`src/rtl/bank_rejestrow_if.sv`:
```
// Register bank access bus: one write port, two read ports and the clear
// control, bundled between the instruction decoder and the bank.
//   master : decoder side, drives addresses/enables/data and clr
//   slave  : bank side, returns rdata_a/b, valid_a/b and busy
interface bank_rejestrow_if #(
   parameter int WIDTH = 8,
   parameter int SEL_W = 3
);
   logic             we;
   logic [SEL_W-1:0] waddr;
   logic [WIDTH-1:0] wdata;
   logic             re_a;
   logic             re_b;
   logic [SEL_W-1:0] raddr_a;
   logic [SEL_W-1:0] raddr_b;
   logic [WIDTH-1:0] rdata_a;
   logic [WIDTH-1:0] rdata_b;
   logic             valid_a;
   logic             valid_b;
   logic             clr;
   logic             busy;

   modport master (
      output we, waddr, wdata, re_a, re_b, raddr_a, raddr_b, clr,
      input  rdata_a, rdata_b, valid_a, valid_b, busy
   );

   modport slave (
      input  we, waddr, wdata, re_a, re_b, raddr_a, raddr_b, clr,
      output rdata_a, rdata_b, valid_a, valid_b, busy
   );
endinterface

```
`src/rtl/bank_rejestrow.sv`:
```
// Parametrised register bank: DEPTH registers of WIDTH bits, one write port,
// two independently enabled registered read ports with same-cycle
// write-to-read bypass, and a one-register-per-cycle hardware clear sweep.
//   clk  : single clock, rising edge
//   rst  : synchronous, active-high, overrides everything
//   bus  : bank_rejestrow_if.slave (write/read ports, clr, busy)
// All outputs come straight from flops.
module bank_rejestrow #(
   parameter int WIDTH = 8,
   parameter int DEPTH = 8,
   parameter int SEL_W = 3
) (
   input  logic              clk,
   input  logic              rst,
   bank_rejestrow_if.slave   bus
);
   localparam int CNT_W = $clog2(DEPTH);
   localparam int NPORT = 2;

   typedef enum logic {IDLE = 1'b0, CLEAR = 1'b1} state_t;

   state_t                        state_q, state_nxt;
   logic [CNT_W-1:0]              cnt_q;
   logic                          busy_q;
   logic [DEPTH-1:0][WIDTH-1:0]   mem_q;
   logic                          accept, sweeping, wr_en, last;

   logic [NPORT-1:0]              re;
   logic [NPORT-1:0][SEL_W-1:0]   raddr;
   logic [NPORT-1:0][WIDTH-1:0]   rdata_q;
   logic [NPORT-1:0]              valid_q;

   // Extra top bit so DEPTH == 2**SEL_W compares correctly.
   function automatic logic in_range(input logic [SEL_W-1:0] a);
      return {1'b0, a} < (SEL_W+1)'(DEPTH);
   endfunction

   assign last = (cnt_q == CNT_W'(DEPTH-1));

   // ---- FSM: state register ----
   always_ff @(posedge clk) begin
      if (rst) state_q <= IDLE;
      else     state_q <= state_nxt;
   end

   // ---- FSM: next state ----
   always_comb begin
      state_nxt = state_q;
      case (state_q)
         IDLE:    if (bus.clr) state_nxt = CLEAR;
         CLEAR:   if (last)    state_nxt = IDLE;
         default: state_nxt = IDLE;
      endcase
   end

   // ---- FSM: outputs ----
   always_comb begin
      accept   = 1'b0;
      sweeping = 1'b0;
      case (state_q)
         IDLE:    accept   = 1'b1;
         CLEAR:   sweeping = 1'b1;
         default: accept   = 1'b0;
      endcase
      wr_en = accept & bus.we & in_range(bus.waddr);
   end

   // Sweep pointer sits at 0 whenever not sweeping, so entering CLEAR
   // starts from register 0 without extra load logic.
   always_ff @(posedge clk) begin
      if (rst || !sweeping || last) cnt_q <= '0;
      else                          cnt_q <= cnt_q + 1'b1;
   end

   always_ff @(posedge clk) begin
      if (rst) busy_q <= 1'b0;
      else     busy_q <= (state_nxt == CLEAR);
   end

   // Write and sweep never coincide: writes only happen in IDLE.
   always_ff @(posedge clk) begin
      if (rst) begin
         mem_q <= '0;
      end else begin
         for (int i = 0; i < DEPTH; i++) begin
            if (wr_en && bus.waddr == SEL_W'(i))   mem_q[i] <= bus.wdata;
            if (sweeping && cnt_q == CNT_W'(i))    mem_q[i] <= '0;
         end
      end
   end

   assign re    = {bus.re_b, bus.re_a};
   assign raddr = {bus.raddr_b, bus.raddr_a};

   for (genvar p = 0; p < NPORT; p++) begin : g_port
      logic [WIDTH-1:0] rd_val;
      logic [WIDTH-1:0] rdata_r;
      logic             valid_r;
      logic             rd_en;

      assign rd_en = accept & re[p];

      // Out-of-range addresses match no entry and read as 0; a same-cycle
      // write to the read address forwards the new data.
      always_comb begin
         rd_val = '0;
         for (int i = 0; i < DEPTH; i++)
            if (raddr[p] == SEL_W'(i)) rd_val = mem_q[i];
         if (bus.we && bus.waddr == raddr[p] && in_range(raddr[p]))
            rd_val = bus.wdata;
      end

      always_ff @(posedge clk) begin
         if (rst) begin
            rdata_r <= '0;
            valid_r <= 1'b0;
         end else begin
            valid_r <= rd_en;
            if (rd_en) rdata_r <= rd_val;
         end
      end

      assign rdata_q[p] = rdata_r;
      assign valid_q[p] = valid_r;
   end

   assign bus.rdata_a = rdata_q[0];
   assign bus.rdata_b = rdata_q[1];
   assign bus.valid_a = valid_q[0];
   assign bus.valid_b = valid_q[1];
   assign bus.busy    = busy_q;
endmodule

```
`src/flat_wrapper.sv`:
```
// flat-port wrapper written by rule: the top's interface ports become plain ports
module bank_rejestrow_flat 
#(
   parameter int WIDTH = 8,
   parameter int DEPTH = 8,
   parameter int SEL_W = 3
)
  (clk, rst, bus_we, bus_waddr, bus_wdata, bus_re_a, bus_re_b, bus_raddr_a, bus_raddr_b, bus_clr, bus_rdata_a, bus_rdata_b, bus_valid_a, bus_valid_b, bus_busy);
  bank_rejestrow_if #(.WIDTH(WIDTH), .SEL_W(SEL_W)) bus_i ();
  input  logic clk;
  input  logic rst;
  input wire logic [$bits(bus_i.we)-1:0] bus_we;
  input wire logic [$bits(bus_i.waddr)-1:0] bus_waddr;
  input wire logic [$bits(bus_i.wdata)-1:0] bus_wdata;
  input wire logic [$bits(bus_i.re_a)-1:0] bus_re_a;
  input wire logic [$bits(bus_i.re_b)-1:0] bus_re_b;
  input wire logic [$bits(bus_i.raddr_a)-1:0] bus_raddr_a;
  input wire logic [$bits(bus_i.raddr_b)-1:0] bus_raddr_b;
  input wire logic [$bits(bus_i.clr)-1:0] bus_clr;
  output wire logic [$bits(bus_i.rdata_a)-1:0] bus_rdata_a;
  output wire logic [$bits(bus_i.rdata_b)-1:0] bus_rdata_b;
  output wire logic [$bits(bus_i.valid_a)-1:0] bus_valid_a;
  output wire logic [$bits(bus_i.valid_b)-1:0] bus_valid_b;
  output wire logic [$bits(bus_i.busy)-1:0] bus_busy;
  assign bus_i.we = bus_we;
  assign bus_i.waddr = bus_waddr;
  assign bus_i.wdata = bus_wdata;
  assign bus_i.re_a = bus_re_a;
  assign bus_i.re_b = bus_re_b;
  assign bus_i.raddr_a = bus_raddr_a;
  assign bus_i.raddr_b = bus_raddr_b;
  assign bus_i.clr = bus_clr;
  assign bus_rdata_a = bus_i.rdata_a;
  assign bus_rdata_b = bus_i.rdata_b;
  assign bus_valid_a = bus_i.valid_a;
  assign bus_valid_b = bus_i.valid_b;
  assign bus_busy = bus_i.busy;
  bank_rejestrow #(.WIDTH(WIDTH), .DEPTH(DEPTH), .SEL_W(SEL_W)) u_core (.clk(clk), .rst(rst), .bus(bus_i));
endmodule
```
`config.mk`:
```
export PLATFORM = ihp-sg13g2
export DESIGN_NAME = bank_rejestrow_flat
export DESIGN_NICKNAME = d
export VERILOG_FILES = /design/src/rtl/bank_rejestrow_if.sv /design/src/rtl/bank_rejestrow.sv /design/src/flat_wrapper.sv
export SDC_FILE = /design/constraint.sdc
export NUM_CORES = 1
export LEC_CHECK = 0
export BUFFER_PORTS_ARGS = -buffer_cell sg13g2_buf_1
export CORE_ASPECT_RATIO = 1.1
export CORE_MARGIN = 17
export CORE_UTILIZATION = 50
export DETAILED_ROUTE_END_ITERATION = 8
export GPL_ROUTABILITY_DRIVEN = 1
export GPL_TIMING_DRIVEN = 0
export HOLD_SLACK_MARGIN = 0.06
export PLACE_DENSITY = 0.7
export SYNTH_ARGS = -nofsm -noshare
export SYNTH_HDL_FRONTEND = slang
export SYNTH_SLANG_ARGS = --single-unit
```
`constraint.sdc`:
```
create_clock -name clk -period 0.9 [get_ports clk]
set_input_delay 0.045 -clock clk [delete_from_list [all_inputs] [get_ports clk]]
set_output_delay 0.045 -clock clk [all_outputs]
set_load 0.005 [all_outputs]
```
==> summary.txt, run 1 <==
Drt
  • Routed wire length: 21.9 mm
  • Vias: 4,336
  • Wirelength per Cell: 31.6 µm
  • Routed Antenna Nets: 0
  • Via density: 6.27
  • First drt pass iteration count: 4
  • Iter 0 DRT Violations: 330
  • DRC: 0

Clock tree
  • Clock-pin slew on the worst setup and hold paths: roughly 30 ps
  • CTS Buf Count: 17
  • Root buffer selected by CTS: buf_8
  • Clk buf depth: 2
  • CTS H-tree depth: 4
  • Skew-Pair Late Insertion Delay: 300 ps
  • Clock sink count: 86
  • CTS tree: done

GRT
  • Vias in the first global route: 4,526
  • Global-route wire length before repair: approximately 33 mm
  • Initial antenna violation count: 0
  • GRT Total Usage: between 10 and 15%
  • Largest net degree at the start of global routing: 17
  • Grt ovf: 0

Critical path
  • WP data arrival: approximately 1200 ps
  • Crit path kind: register to register
  • Required time of the critical path: around 1100 ps
  • CP Capture Type: register
  • CP max FO: 8
  • Startpoint types: register

Synthesis
  • Ranking of synthesized cells by area: dfrbpq_1, mux2_1, and2_1
  • Post-Synthesis Cells: 494
  • Post-synthesis cell type count: 33
  • Flops & latches, synth: 86
  • Synthesis warning total: 1
  • Largest area contributor in the netlist: dfrbpq_1
  • Post-Syn Area: about 9700 µm²
  • Share of the synthesized area in the top cell type: between 40% and 50%
  • Syn Area/Cell: 19.7 µm²
  • Post-synthesis sequential area ratio: 43.3%

Timing
  • Worst Skew: 8.17 ps
  • Crit share post-route: 116%
  • Minimum clock period: 1050 ps
  • Fin. max-slew vios: 0
  • Final setup fails: between 70 and 80
  • Unrepaired setup endpoints after global routing: true
  • Setup TNS: -6660 ps
  • Final WS setup: -148 ps
  • Final hold viol count: 0
  • Relative slew slack: 88.4%
  • WHS: roughly 110 ps
  • Max Fclk: 954 MHz
  • Worst slew pin tran: around 300 ps
  • Max-fanout violation count: 1

Floorplanning
  • Die area: 30,100 µm²
  • Num tapcells: 0
  • Area of the core: 19,000 µm²
  • Die width: 167 µm
  • Initial Utilization: around half
  • Row count: 38
  • Die height: 180 µm
  • Boundary Pins: 42

Power and ir drop
  • Seq pwr share: 51.5%
  • Switching Fraction: 17.7%
  • Clk pwr share: 39.2%
  • Switching power total: 1.83 mW
  • Post-layout power: 10.4 mW
  • VDD IR-drop max: 0.0130 V
  • Internal Pwr Total: 8.53 mW
  • PD cells: 850 nW/µm²
  • Comb pwr share: 9.3%
  • Lkg Pwr: 518 nW

Placed design
  • Setup Slack @ Placement: -552 ps
  • Gpl congestion: 0.534
  • # placed instances: about 630
  • Dpl hpwl: 16.1 mm
  • Port bufs: 25
  • Placed cell areas: 10,800 µm²

Min path
  • Min-delay worst type: input port to register

Cells and area
  • Fin nets: 702
  • Design Area, Final: 12,200 µm²
  • Antenna cells: 0
  • Fin cells: 692
  • Commonest non-fill, non-tap cell in the layout: mux2_1
  • P&R area growth vs syn: 25.3%
  • Commonest non-fill, non-tap cells in the layout: mux2_1, tiehi, and2_1
  • Post-route core utilization: ~64%
  • Share of cells above drive strength 1: 19.9%

Status
  • Status: complete, but fails checks
  • Failing checks: fanout limit, setup timing

Flow run
  • Max-Cap Viols: 0
==> synth_stat cells <==
library cell  instances
xnor2_1               7
nor4_2                8
a21o_1                2
a221oi_1             14
buf_2                 4
nand2_2               1
nand2b_2              1
mux2_1               89
buf_16                6
o21ai_1              24
buf_8                16
and2_1               71
nand2_1              13
and4_1                1
a21oi_2               1
tiehi                 1
inv_1                 5
nand3_1               8
buf_4                 6
nor2b_2               6
nor2b_1              10
nor2_2               10
nand2b_1             14
nor3_1                7
a21oi_1              16
buf_1                13
dfrbpq_1             86
mux4_1               10
nand4_1               2
nor2_1               19
a22oi_1              17
nor3_2                3
and3_1                3
==> area by class of cell <==
cell class / count / area [µm²]
multi-input combinational: 357 / 4740
inverter: 5 / 27.2
sequential: 86 / 4250
buffer: 44 / 887
clock inverter: 10 / 54.4
timing repair buffer: 82 / 840
fill: 943 / 6830
tie: 86 / 624
clock buffer: 22 / 786
==> per-layer routing <==
| layer | wire [µm] | part of all wire (%) | up-vias | global-route usage (%) |
|---|---|---|---|---|
| Metal1 | - | - | 2119 | - |
| Metal2 | 11000 | 50 | 2032 | 25.9 |
| Metal3 | 9450 | 43 | 183 | 15.3 |
| Metal4 | 1400 | 6.4 | 2 | 0.360 |
| Metal5 | 2 | 0.0091 | - | 0 |
==> kinds of logic after synthesis <==
| family | count (synthesis) | share of synthesized area (%) |
|---|---|---|
| simple gates | 177 | 17.8 |
| mux | 99 | 20.5 |
| flops | 86 | 43.3 |
| compound gates | 74 | 8.11 |
| buf+inv | 50 | 9.18 |
| xor+xnor | 7 | 1.04 |
| other cells | 1 | 0.0745 |
==> flip-flops by register name, summed over array words and instances (netlist names) <==
signal	count
u_core.bus.rdata_a	8
u_core.bus.rdata_b	8
u_core.bus.valid_a	1
u_core.bus.valid_b	1
u_core.cnt_q	3
u_core.mem_q	64
u_core.state_q	1
==> path summary, 6_finish.rpt <==
| check | startpoint | to | slack [ps] | cells after the start |
|---|---|---|---|---|
| setup / recovery | u_core.state_q$_SDFF_PP0_ | u_core.mem_q[35]$_SDFFE_PP0P_ | -150 | 7 |
| hold reg to reg | u_core.bus.rdata_a[1]$_SDFFE_PP0P_ | u_core.bus.rdata_a[1]$_SDFFE_PP0P_ | 280 | 2 |
| hold / removal | bus_re_b | u_core.bus.rdata_b[7]$_SDFFE_PP0P_ | 110 | 4 |
| setup reg to reg | u_core.state_q$_SDFF_PP0_ | u_core.mem_q[35]$_SDFFE_PP0P_ | -150 | 7 |
==> worst max-delay path, cell delays in order, from the launching register on <==
cell and delay [ps]:
dfrbpq_2 210, nor2b_2 90, nand2b_2 100, buf_2 100, nor2_2 70, buf_8 110
mux2_1 170, and2_1 80
==> repair_timing <==
action,CTS,global route
pin swaps,26,21
resized for setup,37,32
hold buffers,9,1
endpoints found under the setup margin,82,86
setup buffers,10,10
hold endpoints to repair,15,2
==> power groups by stage <==
stage	registers [mW]	clock network (mW)	logic, mW
finish	5.34	4.07	0.965
global route	5.34	4.28	1.04
CTS	5.33	4.11	0.934
detailed placement	5.38	0	0.848
global placement	5.37	0	0.805
floorplan	5.36	0	0.621
Note: power is estimated with default switching activity, not from simulation.
==> inputs of run 2 (changes only) <==
Settings changed: PLACE_DENSITY 0.7 to 0.72.
==> summary.txt, run 2 (same netlist as run 1, synthesis figures left out) <==
Timing
  • Max-fanout violation count: 1
  • Final hold viol count: 0
  • Minimum clock period: 1070 ps
  • Fin. max-slew vios: 0
  • Worst slew pin tran: 383 ps
  • Worst Skew: 13.6 ps
  • Final WS setup: -167 ps
  • Setup TNS: -8790 ps
  • Final setup fails: between 80 and 90
  • Unrepaired setup endpoints after global routing: true
  • Max Fclk: 937 MHz
  • Crit share post-route: 119%
  • Relative slew slack: 84.7%

Drt
  • Via density: 6.26
  • Vias: 4,357
  • Wirelength per Cell: 31.6 µm
  • Routed Antenna Nets: 0
  • Iter 0 DRT Violations: ~260
  • Routed wire length: 22.0 mm
  • DRC: 0
  • First drt pass iteration count: 4

Clock tree
  • CTS H-tree depth: 4
  • Skew-Pair Late Insertion Delay: approximately 300 ps
  • Clock sink count: 86
  • Root buffer selected by CTS: buf_8
  • Clock-pin slew on the worst setup and hold paths: 30 ps
  • CTS Buf Count: 17
  • CTS tree: done
  • Clk buf depth: 2

GRT
  • Largest net degree at the start of global routing: 17
  • Vias in the first global route: 4,479
  • Grt ovf: 0
  • Initial antenna violation count: 0
  • GRT Total Usage: 10.1%
  • Global-route wire length before repair: approximately 33 mm

Cells and area
  • Fin cells: 696
  • Top reg by flops: u_core.mem_q
  • Area of the multi-input gates: 4730 µm²
  • Design Area, Final: between 10,000 and 15,000 µm²
  • Max reg flops: 64
  • Storage element area: about 4200 µm²
  • Commonest non-fill, non-tap cells in the layout: mux2_1, tiehi, dfrbpq_1
  • P&R area growth vs syn: 26.3%
  • Fin nets: slightly above 700
  • Antenna cells: 0
  • Fillers: 893
  • Share of cells above drive strength 1: 18.0%
  • Commonest non-fill, non-tap cell in the layout: mux2_1

Placed design
  • Gpl congestion: 0.513
  • # placed instances: 631
  • Dpl hpwl: 16.3 mm
  • Placed cell areas: 10,800 µm²
  • Port bufs: 25

Critical path
  • Levels on crit path: 7
  • CP Capture Type: register
  • Worst-path cell chain: buf_1 -> buf_8 -> nand2b_1 -> buf_8 -> nor2_2 -> o21ai_1 -> o21ai_1
  • WP data arrival: 1230 ps
  • Startpoint types: register
  • Launch point of the worst path: u_core.state_q$_SDFF_PP0_
  • Required time of the critical path: about 1100 ps
  • Slowest-stage cell, CP: dfrbpq_2
  • Crit path kind: register to register
  • Buf/Inv on CP: 3
  • RR Startpoint: u_core.state_q$_SDFF_PP0_
  • End point of the critical path: u_core.bus.rdata_b[6]$_SDFFE_PP0P_
  • Worst r2r path cells: 7
  • CP max FO: 7
  • CP top delay family: buffers and inverters
  • Reg2Reg Setup Slack: -170 ps
  • Terminus of the critical flop-to-flop path: u_core.bus.rdata_b[6]$_SDFFE_PP0P_
  • Max incr delay on CP: 210 ps

Status
  • Status: complete, but fails checks
  • Failing checks: fanout limit, setup timing

Floorplanning
  • Die width: about 170 µm
  • Die height: about 180 µm
  • Num tapcells: 0
  • Row count: 38
  • Initial Utilization: between 50% and 60%
  • Boundary Pins: 42
  • Area of the core: 19,000 µm²
  • Die area: 30,100 µm²

Power and ir drop
  • PD cells: ~840 nW/µm²
  • Post-layout power: 10.3 mW
  • Lkg Pwr: 522 nW
  • VDD IR-drop max: 0.00547 V

Min path
  • Min-delay worst type: input port to register

Flow run
  • Max-Cap Viols: 0
[run 2: changes by cell type in the layout (fill, tap and decap cells not counted), moves of 3 or more]
cell / change
buf_4: -3
buf_8: +5
dfrbpq_1: +14
dfrbpq_2: -14
[run 2: worst min-delay path by stage]
stage / from / to / slack, ps / depth (start not counted)
6_report: bus_wdata[2] / u_core.bus.rdata_b[2]$_SDFFE_PP0P_ / 70 / 3
5_1_grt: bus_wdata[2] / u_core.bus.rdata_b[2]$_SDFFE_PP0P_ / 70 / 3
4_1_cts: bus_wdata[2] / u_core.bus.rdata_b[2]$_SDFFE_PP0P_ / 60 / 3
3_5_place_dp: bus_clr / u_core.state_q$_SDFF_PP0_ / 240 / 3
3_3_place_gp: bus_clr / u_core.state_q$_SDFF_PP0_ / 230 / 3
2_1_floorplan: rst / u_core.bus.valid_b$_SDFF_PP0_ / 130 / 1
[run 2: layout make-up]
cell class	count	area share [%]
Clock buffer	17	6.09
Buffer	43	7.14
Sequential cell	86	34.3
Multi-Input combinational cell	357	38.4
Tie cell	86	5.07
Clock inverter	10	0.442
Inverter	5	0.221
Timing Repair Buffer	92	8.29
[run 2: routing by layer]
metal,up-vias,wire [µm],track usage [%]
Metal1,2132,-,-
Metal3,199,9180,14.9
Metal5,-,41,0
Metal2,2018,11400,26.1
Metal4,8,1430,0.660
[run 2: timing repair]
action	4_1_cts	5_1_grt
pin swaps	25	36
gates resized for setup	36	22
setup buffers	17	14
hold buffers	11	0
hold endpoints to repair	15	0
setup endpoints to repair	82	83
[run 2: power breakdown]
| part | internal, mW | switching, mW |
|---|---|---|
| registers | 5.29 | 0.0411 |
| clock network | 2.69 | 1.27 |
| logic | 0.523 | 0.492 |
| total | 8.51 | 1.80 |
[run 2: stage by stage]
stage / utilization, % / hold slack [ps] / setup slack (ps)
2_1_floorplan: - / 125 / -59.4
3_3_place_gp: 55.5 / 235 / -241
3_5_place_dp: 56.5 / 239 / -551
4_1_cts: 63.4 / 63.9 / -173
5_1_grt: 64.6 / 69.2 / -255
6_report: 64.6 / 71.0 / -167
[run 2: worst reg2reg max path: cells and delay by family, from the launching register on]
kind / cells / stage delay (ps)
DFF: 1 / 210
AOI/OAI and AO/OA: 2 / 180
and+or+nand+nor: 2 / 250
buffers and inverters: 3 / 290
==> inputs of run 3 (changes only) <==
Settings changed: ABC_AREA set to 1.
==> summary.txt, run 3 <==
Floorplanning
  • Row count: 38
  • Die height: 180 µm
  • Area of the core: 19,000 µm²
  • Num tapcells: 0
  • Die area: 30,000 µm²
  • Boundary Pins: 42
  • Initial Utilization: 51.0%
  • Die width: 167 µm

Cells and area
  • Commonest non-fill, non-tap cells in the layout: nand2_1, inv_1, tiehi
  • Fillers: 909
  • Commonest non-fill, non-tap cell in the layout: nand2_1
  • Share of cells above drive strength 1: 21.9%
  • Area of the multi-input gates: around 4700 µm²
  • Antenna cells: 0
  • Design Area, Final: ~13,000 µm²
  • Top reg by flops: u_core.mem_q
  • P&R area growth vs syn: 35.6%
  • Storage element area: 4210 µm²
  • Max reg flops: 64
  • Post-route core utilization: between 60% and 70%
  • Fin nets: 956

Min path
  • Min-delay worst type: input port to register
  • Hold Path Depth: 5
  • HP Start: bus_re_a
  • Worst Hold End: u_core.bus.valid_a$_SDFF_PP0_

Flow run
  • Max-Cap Viols: 0

Critical path
  • Reg2Reg Setup Slack: -170 ps
  • CP max FO: 8
  • Required time of the critical path: ~1100 ps
  • WP data arrival: 1230 ps
  • Worst r2r path cells: 9
  • CP Capture Type: register
  • Terminus of the critical flop-to-flop path: u_core.bus.rdata_a[5]$_SDFFE_PP0P_
  • Startpoint types: register
  • Crit path kind: register to register
  • RR Startpoint: u_core.state_q$_SDFF_PP0_

Synthesis
  • Post-Synthesis Cells: a little over 700
  • Syn Area/Cell: 13.4 µm²
  • Post-synthesis sequential area ratio: 43.6%
  • Flops & latches, synth: 86
  • Synthesis warning total: 1
  • Synth top cells by count: nand2_1, a21oi_1, dfrbpq_1, inv_1, nand3_1
  • Post-Syn Area: just under 10,000 µm²
  • Largest area contributor in the netlist: dfrbpq_1
  • Post-synthesis cell type count: 23
  • Cell with the most instances after synthesis: nand2_1
  • Share of the synthesized area in the top cell type: 43.6%
  • Ys flop type: dfrbpq_1
  • Ranking of synthesized cells by area: dfrbpq_1, nand2_1, a21oi_1

Timing
  • Unrepaired setup endpoints after global routing: true
  • Final WS setup: -167 ps
  • Minimum clock period: about 1100 ps
  • Crit share post-route: 119%
  • Fin. max-slew vios: 0
  • Final setup fails: 74
  • Relative slew slack: approximately 85%
  • Max-fanout violation count: 1
  • Max Fclk: 937 MHz
  • Final hold viol count: 0
  • Worst slew pin tran: 365 ps
  • WHS: 75.4 ps
  • Worst Skew: 12.0 ps

Status
  • Failing checks: fanout limit, setup timing
  • Status: complete, but fails checks

GRT
  • Grt ovf: 0
  • GRT Total Usage: 11.7%
  • Global-route wire length before repair: 37.8 mm
  • Largest net degree at the start of global routing: 17
  • Initial antenna violation count: 0
  • Vias in the first global route: 5,371

Placed design
  • Placed cell areas: 10,700 µm²
  • Gpl congestion: 0.557
  • Dpl hpwl: approximately 19 mm
  • Port bufs: 25
  • Setup Slack @ Placement: -446 ps

Clock tree
  • CTS tree: done
  • Skew-Pair Late Insertion Delay: 300 ps
  • CTS H-tree depth: 4
  • Clock sink count: 86
  • Clock-pin slew on the worst setup and hold paths: roughly 30 ps
  • Root buffer selected by CTS: buf_8
  • CTS Buf Count: 17
  • Clk buf depth: 2

Drt
  • Via density: 5.99
  • Routed wire length: ~26 mm
  • Iter 0 DRT Violations: 561
  • Wirelength per Cell: approximately 27 µm
  • First drt pass iteration count: 5
  • Routed Antenna Nets: 0
  • DRC: 0
  • Vias: 5,669

Power and ir drop
  • PD cells: 793 nW/µm²
  • Post-layout power: 10.4 mW
  • Lkg Pwr: 467 nW
  • VDD IR-drop max: 0.0149 V
## run 3: cell types whose count changed after synthesis, sizes merged, moves of 10 or more
cell / change
nor2: +24
o21ai: +41
mux4: -10
nand2b: -13
nand3: +59
nor2b: -11
a221oi: -14
a21oi: +90
a22oi: -17
inv: +82
mux2: -89
nand2: +181
and2: -71
## run 3: final cells by class
cell class,instances,share of cell area (%)
clock buffer,22,5.99
tie,86,4.76
multi-input combinational,509,35.9
timing repair buffer,109,12.1
buffer,37,4.83
inverter,87,3.86
sequential,86,32.1
clock inverter,10,0.415
## run 3: how the worst max path moves through the flow
stage / start / to / cells after the start
floorplan: u_core.state_q$_SDFF_PP0_ / u_core.mem_q[37]$_SDFFE_PP0P_ / 6
global placement: u_core.state_q$_SDFF_PP0_ / u_core.mem_q[22]$_SDFFE_PP0P_ / 6
detailed placement: bus_raddr_b[2] / u_core.bus.rdata_b[6]$_SDFFE_PP0P_ / 11
CTS: u_core.state_q$_SDFF_PP0_ / u_core.mem_q[18]$_SDFFE_PP0P_ / 6
global route: u_core.state_q$_SDFF_PP0_ / u_core.mem_q[13]$_SDFFE_PP0P_ / 7
finish: u_core.state_q$_SDFF_PP0_ / u_core.bus.rdata_a[5]$_SDFFE_PP0P_ / 9
## run 3: cell families after synthesis
kind of cell           Yosys count  synth area share [%]
AND/OR/NAND/NOR                334                  28.1
AO/OA/AOI/OAI                  172                  16.5
buffers and inverters          125                  11.3
flip-flops                      86                  43.6
XOR/XNOR                         3                 0.450
other                            1                0.0751
## run 3: what timing repair did
| item | in CTS | in global routing |
|---|---|---|
| endpoints found under the hold margin | 17 | 1 |
| hold buffers | 10 | 1 |
| resized for setup | 85 | 85 |
| setup buffers | 24 | 16 |
| pin swaps | 17 | 22 |
| endpoints found under the setup margin | 82 | 83 |
## run 3: power by group
| group | switching [mW] | total, mW | internal, mW |
|---|---|---|---|
| logic | 0.560 | 0.947 | 0.387 |
| registers | 0.0658 | 5.38 | 5.31 |
| clock network | 1.31 | 4.06 | 2.76 |
| total | 1.93 | 10.4 | 8.46 |
## run 3: critical path, cell delays in order, from the launching register on
cell and delay, ps:
dfrbpq_2 230, buf_2 100, buf_8 80, inv_8 30, nand2_2 80, buf_8 100, buf_16 70, a21oi_2 50
nand2_1 80, a21oi_1 100
## run 3: stage by stage
step                      setup TNS, ps  instances
after floorplan                    -275        806
after global placement           -11050        831
after detailed placement         -24910        865
after CTS                         -3550        930
after global routing             -12800        946
final                             -7170        946
## run 3: layer usage
metal,routed length (µm),GRT usage [%],vias to the layer above
Metal1,-,-,2755
Metal2,12600,31.5,2594
Metal3,10300,16.4,316
Metal4,2780,1.27,4
Metal5,28,0,-
